--- src/rtl/instr_fetch_unit.sv ---
// Instruction fetch stage: owns the PC, fetches words over req/ack
// and buffers {pc, instruction} pairs for decode.
module instr_fetch_unit #(
  parameter logic [31:0] RESET_PC  = 32'h0000_0000,
  parameter int          BUF_DEPTH = 2
) (
  input  logic        clk,
  input  logic        reset,
  input  logic        ctrl_fetch_enable,
  input  logic        redirect_valid,
  input  logic [31:0] redirect_pc,
  output logic        imem_req,
  output logic [31:0] imem_addr,
  input  logic        imem_ack,
  input  logic [31:0] imem_rdata,
  output logic        out_valid,
  output logic [31:0] out_instruction,
  output logic [31:0] out_pc,
  input  logic        decode_ready,
  output logic        stat_fetch_busy
);

  localparam int PW = $clog2(BUF_DEPTH);
  localparam int CW = PW + 1;

  typedef enum logic [1:0] {
    IDLE,
    REQ,
    DRAIN
  } state_t;

  state_t        r_state;
  logic [31:0]   r_pc;
  logic [31:0]   r_pend;
  logic          r_req;
  logic [31:0]   r_addr;
  logic [CW-1:0] r_count;
  logic [PW-1:0] r_wptr;
  logic [PW-1:0] r_rptr;
  logic [31:0]   r_mem_ins [BUF_DEPTH];
  logic [31:0]   r_mem_pc  [BUF_DEPTH];

  logic [31:0]   w_tgt;
  logic [31:0]   w_pc_inc;
  logic          w_ack;
  logic          w_pop;
  logic          w_push;
  logic [CW-1:0] w_cnt_nxt;
  logic          w_room;
  logic          w_unused;

  assign w_tgt     = {redirect_pc[31:2], 2'b00};
  assign w_unused  = ^redirect_pc[1:0];
  assign w_pc_inc  = r_pc + 32'd4;
  assign w_ack     = r_req & imem_ack;
  assign w_pop     = (r_count != '0) & decode_ready
                   & ~redirect_valid;
  assign w_push    = (r_state == REQ) & w_ack
                   & ~redirect_valid;
  assign w_cnt_nxt = r_count + CW'(w_push) - CW'(w_pop);
  assign w_room    = w_cnt_nxt < CW'(BUF_DEPTH);

  assign imem_req        = r_req;
  assign imem_addr       = r_addr;
  assign stat_fetch_busy = r_req;
  assign out_valid       = (r_count != '0);
  assign out_instruction = r_mem_ins[r_rptr];
  assign out_pc          = r_mem_pc[r_rptr];

  // Fetch FSM: issues requests, tracks PC, absorbs redirects.
  always_ff @(posedge clk or posedge reset) begin
    if (reset) begin
      r_state <= IDLE;
      r_pc    <= RESET_PC;
      r_pend  <= '0;
      r_req   <= 1'b0;
      r_addr  <= RESET_PC;
    end else begin
      unique case (r_state)
        IDLE: begin
          if (redirect_valid) begin
            r_pc <= w_tgt;
          end else if (ctrl_fetch_enable && w_room) begin
            r_req   <= 1'b1;
            r_addr  <= r_pc;
            r_state <= REQ;
          end
        end
        REQ: begin
          if (redirect_valid) begin
            if (w_ack) begin
              r_pc    <= w_tgt;
              r_req   <= 1'b0;
              r_state <= IDLE;
            end else begin
              r_pend  <= w_tgt;
              r_state <= DRAIN;
            end
          end else if (w_ack) begin
            r_pc <= w_pc_inc;
            if (ctrl_fetch_enable && w_room) begin
              r_addr <= w_pc_inc;
            end else begin
              r_req   <= 1'b0;
              r_state <= IDLE;
            end
          end
        end
        DRAIN: begin
          if (w_ack) begin
            r_pc    <= redirect_valid ? w_tgt : r_pend;
            r_req   <= 1'b0;
            r_state <= IDLE;
          end else if (redirect_valid) begin
            r_pend <= w_tgt;
          end
        end
        default: begin
          r_req   <= 1'b0;
          r_state <= IDLE;
        end
      endcase
    end
  end

  // FIFO pointers and occupancy; a redirect flushes everything.
  always_ff @(posedge clk or posedge reset) begin
    if (reset) begin
      r_count <= '0;
      r_wptr  <= '0;
      r_rptr  <= '0;
    end else if (redirect_valid) begin
      r_count <= '0;
      r_wptr  <= '0;
      r_rptr  <= '0;
    end else begin
      r_count <= w_cnt_nxt;
      if (w_push) r_wptr <= r_wptr + PW'(1);
      if (w_pop)  r_rptr <= r_rptr + PW'(1);
    end
  end

  // FIFO storage: capture the acked word with its fetch PC.
  always_ff @(posedge clk or posedge reset) begin
    if (reset) begin
      for (int i = 0; i < BUF_DEPTH; i++) begin
        r_mem_ins[i] <= '0;
        r_mem_pc[i]  <= '0;
      end
    end else if (w_push) begin
      r_mem_ins[r_wptr] <= imem_rdata;
      r_mem_pc[r_wptr]  <= r_pc;
    end
  end

endmodule
--- config.mk ---
export PLATFORM = ihp-sg13g2
export DESIGN_NAME = instr_fetch_unit
export DESIGN_NICKNAME = d
export VERILOG_FILES = /design/src/rtl/instr_fetch_unit.sv
export SDC_FILE = /design/constraint.sdc
export NUM_CORES = 1
export LEC_CHECK = 0
export BUFFER_PORTS_ARGS = -buffer_cell sg13g2_buf_2
export CAP_MARGIN = 15
export CORE_MARGIN = 20
export CORE_UTILIZATION = 50
export DETAILED_ROUTE_END_ITERATION = 7
export PLACE_DENSITY = 0.8
export SYNTH_ARGS = -nofsm -noshare
export SYNTH_HDL_FRONTEND = slang
export SYNTH_SLANG_ARGS = --single-unit
--- constraint.sdc ---
create_clock -name clk -period 4.5 [get_ports clk]
set_input_delay 0.45 -clock clk [delete_from_list [all_inputs] [get_ports clk]]
set_output_delay 0.45 -clock clk [all_outputs]
set_load 0.005 [all_outputs]
==> results of run 1 <==
-- final cells by class --
type / instances / area, um^2 / area share (%)
repair buffers: 286 / 2377 / 10.05
clock buffers: 41 / 1664 / 7.035
clock inverters: 1 / 5.443 / 0.02301
multi-input cells: 628 / 8129 / 34.37
flip-flops and latches: 231 / 11320 / 47.85
inverters: 29 / 159.7 / 0.6751
-- state kept, by name, summed over array words and instances, names as in the netlist --
name	count
imem_addr	32
r_state	2
r_wptr	1
r_mem_pc	64
imem_req	1
r_rptr	1
r_mem_ins	64
r_count	2
r_pc	32
r_pend	32
-- layout by cell type, fill, tap and decap left out, types with 5 or more instances in the layout --
master | Yosys | layout
a22oi_1 | 26 | 26
a21o_1 | 23 | 23
buf_16 | 0 | 32
mux2_1 | 238 | 238
buf_1 | 55 | 120
nand2b_1 | 8 | 8
dfrbpq_1 | 231 | 231
o21ai_1 | 79 | 79
nand2_1 | 59 | 59
buf_8 | 5 | 9
a21oi_1 | 36 | 36
xnor2_1 | 10 | 10
or2_1 | 5 | 5
buf_2 | 22 | 166
inv_1 | 29 | 29
nor2_1 | 38 | 38
a221oi_1 | 20 | 20
nor3_1 | 14 | 14
nand3_1 | 23 | 23
and2_1 | 13 | 13
nor4_1 | 5 | 5
-- per-stage QoR --
step	std cells	hold slack [ps]	utilization, %	area [um^2]	worst slack, ps
CTS	1216	275.6	59.68	23650	2331
global route	1216	280.3	59.68	23650	2152
floorplan	979	254.9	-	20450	1862
global placement	1174	264.1	55.47	21980	2111
finish	1216	273.3	59.68	23650	2349
detailed placement	1174	266.9	55.47	21980	2077
-- worst paths after layout --
check | slack, ps | end | startpoint
max | 2350 | r_mem_ins[35] | imem_req
min | 270 | r_pend[0] | r_pend[0]
max reg2reg | 2350 | r_mem_ins[35] | imem_req
min reg2reg | 270 | r_pend[0] | r_pend[0]
max in group asynchronous | 2840 | r_pend[23] | reset
min in group asynchronous | 430 | r_mem_ins[39] | reset
-- per-layer routing --
metal	up-vias	global-route usage, %	wire length, um
Metal2	3713	21.66	20440
Metal3	190	14.31	18130
Metal4	7	0.1341	1156
Metal1	4128	-	-
Metal5	-	0	44
-- report_power, final --
part	switching (mW)	internal [mW]	total, mW
registers	0.345	3.84	4.19
clock network	0.603	1.18	1.78
logic	0.757	0.869	1.63
-- cell families (layout without fill, tap and decap cells) --
family	count (synthesis)	after routing	share of synthesized area (%)
compound gates	184	184	9.329
xor+xnor	13	13	0.9228
buf+inv	120	357	4.916
flops	231	231	55.34
mux	238	238	21.12
simple gates	193	193	8.376
-- worst reg2reg max path: stages (launching register included) --
cell,delay (ps)
dfrbpq_1,250
and2_1,150
nand2_1,130
nor3_1,510
buf_1,330
buf_1,200
buf_1,250
mux2_1,220
==> results_dict.tcl, run 1 <==
set metrics [dict create \
    status "complete, no violations" \
    total_power_mw 7.595 \
    skew_ps 6.324 \
    grt_pass1_vias 8379 \
    synth_most_common_cell "mux2_1" \
    grt_pass1_wl_um 60640 \
    cts_resized 0 \
    postRouteWirelength_um 39770 \
    p_leak_nw 1179 \
    synth_commonest_cells "mux2_1, dfrbpq_1, o21ai_1, nand2_1, buf_1" \
    num_rows 52 \
    peakVddDrop_mv 4.779 \
    relSlewSlack_pct 75.89 \
    critical_path_class "reg -> reg" \
    crit_path_start_kind "register" \
    tapCellCount 0 \
    grt_max_degree 9 \
    fp.dieArea_um2 58680 \
    nFillCells 1905 \
    rsz0062_at_grt "false" \
    hpwl_um 30640 \
    path_depth 7 \
    vias_per_cell 6.610 \
    min_path_cells 1 \
    post-cts-setup-buffer-count 0 \
    clkLatencyLatePin_ps 290 \
    synth.largest_area_cell "dfrbpq_1" \
    ios 169 \
    crit_required_ps 4670 \
    cp_cell_sequence "and2_1 > nand2_1 > nor3_1 > buf_1 > buf_1 > buf_1 > mux2_1" \
    hp-class "reg -> reg" \
    cts_sinks 231 \
    ys_seq_elements 231 \
    yosys.area.top_type_share_pct 55.34 \
    synthCells 979 \
    antenna_found_initial 0 \
    ant_nets 0 \
    synth_fp_nets 1049 \
    cts-buffers-inserted 38 \
    cp.arrival_ps 2320 \
    drv_fanout 0 \
    cp.buffers_inverters 3 \
    grt_usage_pct 8.830 \
    setup_violations 0 \
    diodes 0 \
    end_kind "register" \
    drv_cap 0 \
    grt_remaining_overflow 0 \
    drc 0 \
    drtIter0Drc 422 \
    crit_family "simple AND/OR/NAND/NOR gates" \
    die_h_um 242.2 \
    yosys_warnings 1 \
    cts_tree "done" \
    worst_path_largest_cell_delay_ps 510 \
    drt_first_pass_iters 4 \
    ys_types 32 \
    r2r_cells 7 \
    fmax_ghz 0.4648 \
    post-route-min-period_ps 2151 \
    area_delta_synth_final_pct 15.65 \
    p_per_area_nw_per_um2 321.1 \
    hold_viol_final 0 \
    avgSynthCellArea_um2 20.89 \
    nets 1284 \
    ys_seq_area_share_pct 55.34 \
    syn_area_um2 20450 \
    clkTransAtPathRegs_ps 30 \
    wire_per_inst_um 32.71 \
    start_util_pct 51.61 \
    clock-root-buffer "buf_8" \
    critPathSlowestCell "nor3_1" \
    ys_top_cells_by_area "dfrbpq_1, mux2_1, o21ai_1" \
    layout-drive-gt1-share_pct 17.60 \
    clockBufferDepth 3 \
    postCtsHoldBufs 0 \
    cpMostUsedCell "buf_1" \
    tightest_slew_ps 604.6 \
    fin_crit_sh_pct 47.81 \
    place_congestion 0.5118 \
    num_vias 8038 \
    port_buffers 166 \
    final_max_slew_viol_count 0 \
    fin_setup_tns_ps 0 \
    core-area_um2 39630 \
    worst-path-max-fanout 8 \
    h-tree-depth 3 \
    chipWidth_um 242.2 \
    synth_top_flop_cell "dfrbpq_1" \
]
Power figures use the tool's default switching activity.
==> run 2: changes to the inputs <==
==> constraint.sdc (replaced) <==
create_clock -name clk -period 1.91 [get_ports clk]
set_input_delay 0.191 -clock clk [delete_from_list [all_inputs] [get_ports clk]]
set_output_delay 0.191 -clock clk [all_outputs]
set_load 0.005 [all_outputs]
==> run 2 against run 1 <==
Effect of this change: clock power up 140%; cell count increased by 2.1%; core utilization is 0.99 points higher; fmax increased by 22%; clock skew grew 4.1 ps; sequential cell count unchanged; critical endpoint is now imem_addr[29]; sequential power up 140%; power rose by 140%.
==> results_dict.tcl, run 2 (same netlist as run 1, synthesis figures left out) <==
set metrics [dict create \
    status "complete, no violations" \
    cts_resized 0 \
    wire_per_inst_um 32.92 \
    ant_nets 0 \
    grt_max_degree 9 \
    ios 169 \
    p_comb_share_pct 21.8 \
    switching_share_pct 22.58 \
    rsz0062_at_grt "false" \
    skew_ps 10.47 \
    area_delta_synth_final_pct 17.57 \
    end_kind "register" \
    p_leak_nw 1157 \
    wl_metal3_um 18560 \
    post-route-min-period_ps 1769 \
    crit_required_ps 2080 \
    relSlewSlack_pct 81.37 \
    core-area_um2 39630 \
    p_per_area_nw_per_um2 748.0 \
    fin_crit_sh_pct 92.60 \
    hold_viol_final 0 \
    tapCellCount 0 \
    grt_pass1_vias 8606 \
    postRouteWirelength_um 40890 \
    mostFrequentLayoutCells "mux2_1, dfrbpq_1, buf_2" \
    grt_remaining_overflow 0 \
    hp-class "in -> reg" \
    p_clk_share_pct 23.3 \
    diodes 0 \
    wl_metal2_um 20940 \
    chipWidth_um 242.2 \
    placed_cell_area_um2 22370 \
    fmax_ghz 0.5654 \
    hold_ws_ps 43.72 \
    start_util_pct 51.61 \
    clkTransAtPathRegs_ps 20 \
    clock-root-buffer "buf_8" \
    peakVddDrop_mv 11.87 \
    post-cts-setup-buffer-count 0 \
    wl_metal4_um 1379 \
    vias_per_cell 6.640 \
    nets 1310 \
    num_rows 52 \
    grt_pass1_wl_um 62290 \
    worst-path-max-fanout 8 \
    dpl.cell_count 1200 \
    p_sw_mw 4.060 \
    drtIter0Drc 423 \
    final_common_cell "mux2_1" \
    drc 0 \
    postCtsHoldBufs 0 \
    layout-drive-gt1-share_pct 19.48 \
    reg.largest.list "r_mem_ins: 64 flops, r_mem_pc: 64 flops" \
    clockBufferDepth 3 \
    internal_power_mw 13.92 \
    nFillCells 1919 \
    final_max_slew_viol_count 0 \
    multi_input_area_um2 8129 \
    fin_setup_tns_ps 0 \
    antenna_found_initial 0 \
    clkLatencyLatePin_ps 290 \
    cp.arrival_ps 1940 \
    final_cell_area_um2 24040 \
    fin_cells 1242 \
    port_buffers 166 \
    cts_tree "done" \
    ff_latch_area_um2 11320 \
    grt_usage_pct 9.044 \
    top_layer "Metal5" \
    hpwl_um 31710 \
    h-tree-depth 3 \
    num_vias 8247 \
    crit_path_start_kind "register" \
    place_congestion 0.5097 \
    tightest_slew_ps 467.2 \
    drv_fanout 0 \
    fp.dieArea_um2 58680 \
    total_power_mw 17.98 \
    drt_first_pass_iters 5 \
    die_h_um 242.2 \
    seq_power_share_pct 54.9 \
    setup_violations 0 \
    cts-buffers-inserted 38 \
    drv_cap 0 \
    cts_sinks 231 \
    critical_path_class "reg -> reg" \
]
run 2: cell count changes in the layout (fill, tap and decap cells not counted):
cell,previous run,this run
buf_8,9,17
buf_1,120,118
inv_2,1,0
buf_4,0,6
buf_2,166,180
inv_4,0,1
run 2: final timing paths:
check / startpoint / to / slack, ps / depth (start not counted)
worst max-delay path: r_pc[18] / imem_addr[29] / 140 / 7
worst min-delay path: redirect_valid / r_count[0] / 40 / 2
worst max register to register: r_pc[18] / imem_addr[29] / 140 / 7
worst min register to register: r_pend[0] / r_pend[0] / 270 / 1
max in group asynchronous: reset / r_pend[25] / 1080 / 5
min in group asynchronous: reset / r_mem_pc[30] / 150 / 2
run 2: per-stage QoR:
| stage | setup WS (ps) | util (%) |
|---|---|---|
| 2_1_floorplan | 495.1 | - |
| 3_3_place_gp | 265.8 | 56.46 |
| 3_5_place_dp | 198.4 | 56.46 |
| 4_1_cts | 184.0 | 60.67 |
| 5_1_grt | 43.65 | 60.67 |
| 6_report | 141.3 | 60.67 |
run 2: power groups by stage:
| stage | clock [mW] | sequential [mW] | combinational, mW |
|---|---|---|---|
| floorplan | 0 | 9.54 | 2.70 |
| global placement | 0 | 9.85 | 3.84 |
| detailed placement | 0 | 9.92 | 3.92 |
| CTS | 4.23 | 9.88 | 3.97 |
| global route | 4.39 | 10.0 | 4.32 |
| finish | 4.19 | 9.87 | 3.92 |
run 2: final cells by class:
class	count	area share [%]
flip-flops and latches	231	47.07
repair buffers	312	11.50
clock inverters	1	0.02264
multi-input cells	628	33.81
clock buffers	41	6.920
inverters	29	0.6792
run 2: metal layers:
metal	track usage, %	up-vias
Metal5	0	-
Metal4	0.1714	4
Metal3	14.63	221
Metal2	22.18	3834
Metal1	-	4188
run 2: worst max-delay path, cell delays in order (launching register included):
cell	delay, ps
dfrbpq_1	240
nand3_1	200
or3_1	270
buf_1	190
nor4_2	340
and2_1	180
a221oi_1	90
a21o_1	130
==> run 3: changes to the inputs <==
--- a/config.mk
+++ b/config.mk
@@ -7,7 +7,6 @@
 export LEC_CHECK = 0
 export BUFFER_PORTS_ARGS = -buffer_cell sg13g2_buf_2
 export CAP_MARGIN = 15
-export CORE_MARGIN = 20
 export CORE_UTILIZATION = 50
 export DETAILED_ROUTE_END_ITERATION = 7
 export PLACE_DENSITY = 0.8
==> run 3 against run 2 <==
Effect of this change: sequential cell count is the same; sequential power is essentially flat; global-route usage up 0.28 points; first-iteration DRC count grew 21%; critical path type unchanged; largest cell class unchanged.
==> results_dict.tcl, run 3 (same netlist as run 1, synthesis figures left out) <==
set metrics [dict create \
    status "complete, no violations" \
    min_path_cells 2 \
    vias_per_cell 6.603 \
    chipWidth_um 237.2 \
    ant_nets 0 \
    postRouteWirelength_um 40430 \
    tapCellCount 0 \
    grt_max_degree 9 \
    critPathSlowestCell "dfrbpq_1" \
    grt_pass1_vias 8605 \
    hp-class "in -> reg" \
    diodes 0 \
    hold_viol_final 0 \
    layout-drive-gt1-share_pct 18.93 \
    reg.largest.list "r_mem_ins: 64 flops, r_mem_pc: 64 flops" \
    fp.dieArea_um2 56280 \
    start_util_pct 50.63 \
    drt_first_pass_iters 4 \
    antenna_found_initial 0 \
    dp_slack_ps 244.8 \
    crit_required_ps 2080 \
    min_to "r_pend[28]" \
    drc 0 \
    drv_cap 0 \
    dpl.cell_count 1210 \
    num_rows 53 \
    fin_crit_sh_pct 89.16 \
    critical_path_class "reg -> reg" \
    wl_metal3_um 18210 \
    port_buffers 166 \
    p_leak_nw 1199 \
    peakVddDrop_mv 10.23 \
    grt_usage_pct 9.323 \
    nets 1320 \
    r2r_cells 8 \
    wl_metal2_um 20790 \
    setup_violations 0 \
    post-route-min-period_ps 1703 \
    p_per_area_nw_per_um2 747.3 \
    core-area_um2 40390 \
    wire_per_inst_um 32.30 \
    rsz0062_at_grt "false" \
    worst_path_largest_cell_delay_ps 260 \
    grt_remaining_overflow 0 \
    num_vias 8267 \
    final_max_slew_viol_count 0 \
    drtIter0Drc 511 \
    crit_path_start_kind "register" \
    hpwl_um 31420 \
    relSlewSlack_pct 78.55 \
    grt_pass1_wl_um 61380 \
    cts-buffers-inserted 38 \
    worst-path-max-fanout 8 \
    reg2reg_from "r_pc[14]" \
    skew_ps 14.05 \
    tightest_slew_ps 537.8 \
    mostFrequentLayoutCells "mux2_1, dfrbpq_1, buf_2" \
    clkLatencyLatePin_ps 300 \
    ios 169 \
    fin_cells 1252 \
    clock-root-buffer "buf_8" \
    area_delta_synth_final_pct 17.63 \
    fmax_ghz 0.5872 \
    place_congestion 0.5001 \
    h-tree-depth 3 \
    clockBufferDepth 3 \
    drv_fanout 0 \
    cts_sinks 231 \
    clkTransAtPathRegs_ps 30 \
    crit_path_start "r_pc[14]" \
    cpMostUsedCell "buf_1" \
    die_h_um 237.2 \
    fin_ws_ps 207.1 \
    final_common_cell "mux2_1" \
    post-cts-setup-buffer-count 0 \
    cp.arrival_ps 1870 \
    holdCritStartpoint "redirect_pc[28]" \
    fin_setup_tns_ps 0 \
    r2r_end "r_pc[27]" \
    cts_resized 0 \
    end_kind "register" \
    rrSetupSlack_ps 210 \
    postCtsHoldBufs 0 \
    wl_metal4_um 1429 \
    cts_tree "done" \
    cp_cell_sequence "nand2_1 > or3_1 > buf_1 > nor4_1 > buf_1 > nand3_1 > o21ai_1 > a22oi_1" \
]
run 3: critical path, delay by kind of cell, from the launching register on:
kind	cells	cell delay, ps
AOI/OAI and AO/OA	2	160
and+or+nand+nor	4	820
DFF	1	260
buffers and inverters	2	340
run 3: metrics by stage:
| step | utilization [%] | hold WS [ps] | total power, mW | instance area (um^2) |
|---|---|---|---|---|
| floorplan | - | 254.9 | 12.24 | 20460 |
| CTS | 59.56 | 70.00 | 18.05 | 24060 |
| global route | 59.56 | 62.70 | 18.70 | 24060 |
| global placement | 55.43 | 264.2 | 13.68 | 22390 |
| detailed placement | 55.43 | 273.6 | 13.82 | 22390 |
| finish | 59.56 | 96.72 | 17.98 | 24060 |
run 3: power breakdown:
part	switching (mW)	internal, mW
Sequential	0.821	9.05
Clock	1.40	2.78
Combinational	1.81	2.11
run 3: routing by layer:
| metal | global-route usage (%) | part of all wire (%) | vias up |
|---|---|---|---|
| Metal1 | - | - | 4213 |
| Metal3 | 14.99 | 45 | 254 |
| Metal2 | 22.90 | 51 | 3800 |
| Metal5 | 0 | 0 | - |
| Metal4 | 0.1700 | 3.5 | 0 |
run 3: layout make-up:
type / instances / area (um^2)
clock buffer: 41 / 1664
clock inverter: 1 / 5.443
fill: 1977 / 16330
inverter: 29 / 163.3
multi-input combinational: 628 / 8129
sequential: 231 / 11320
timing repair buffer: 322 / 2778
run 3: worst max path at each step:
stage	to	slack (ps)
2_1_floorplan	imem_addr[0]	500
3_3_place_gp	imem_addr[0]	260
3_5_place_dp	imem_addr[0]	240
4_1_cts	imem_addr[13]	240
5_1_grt	imem_addr[13]	100
6_report	r_pc[27]	210
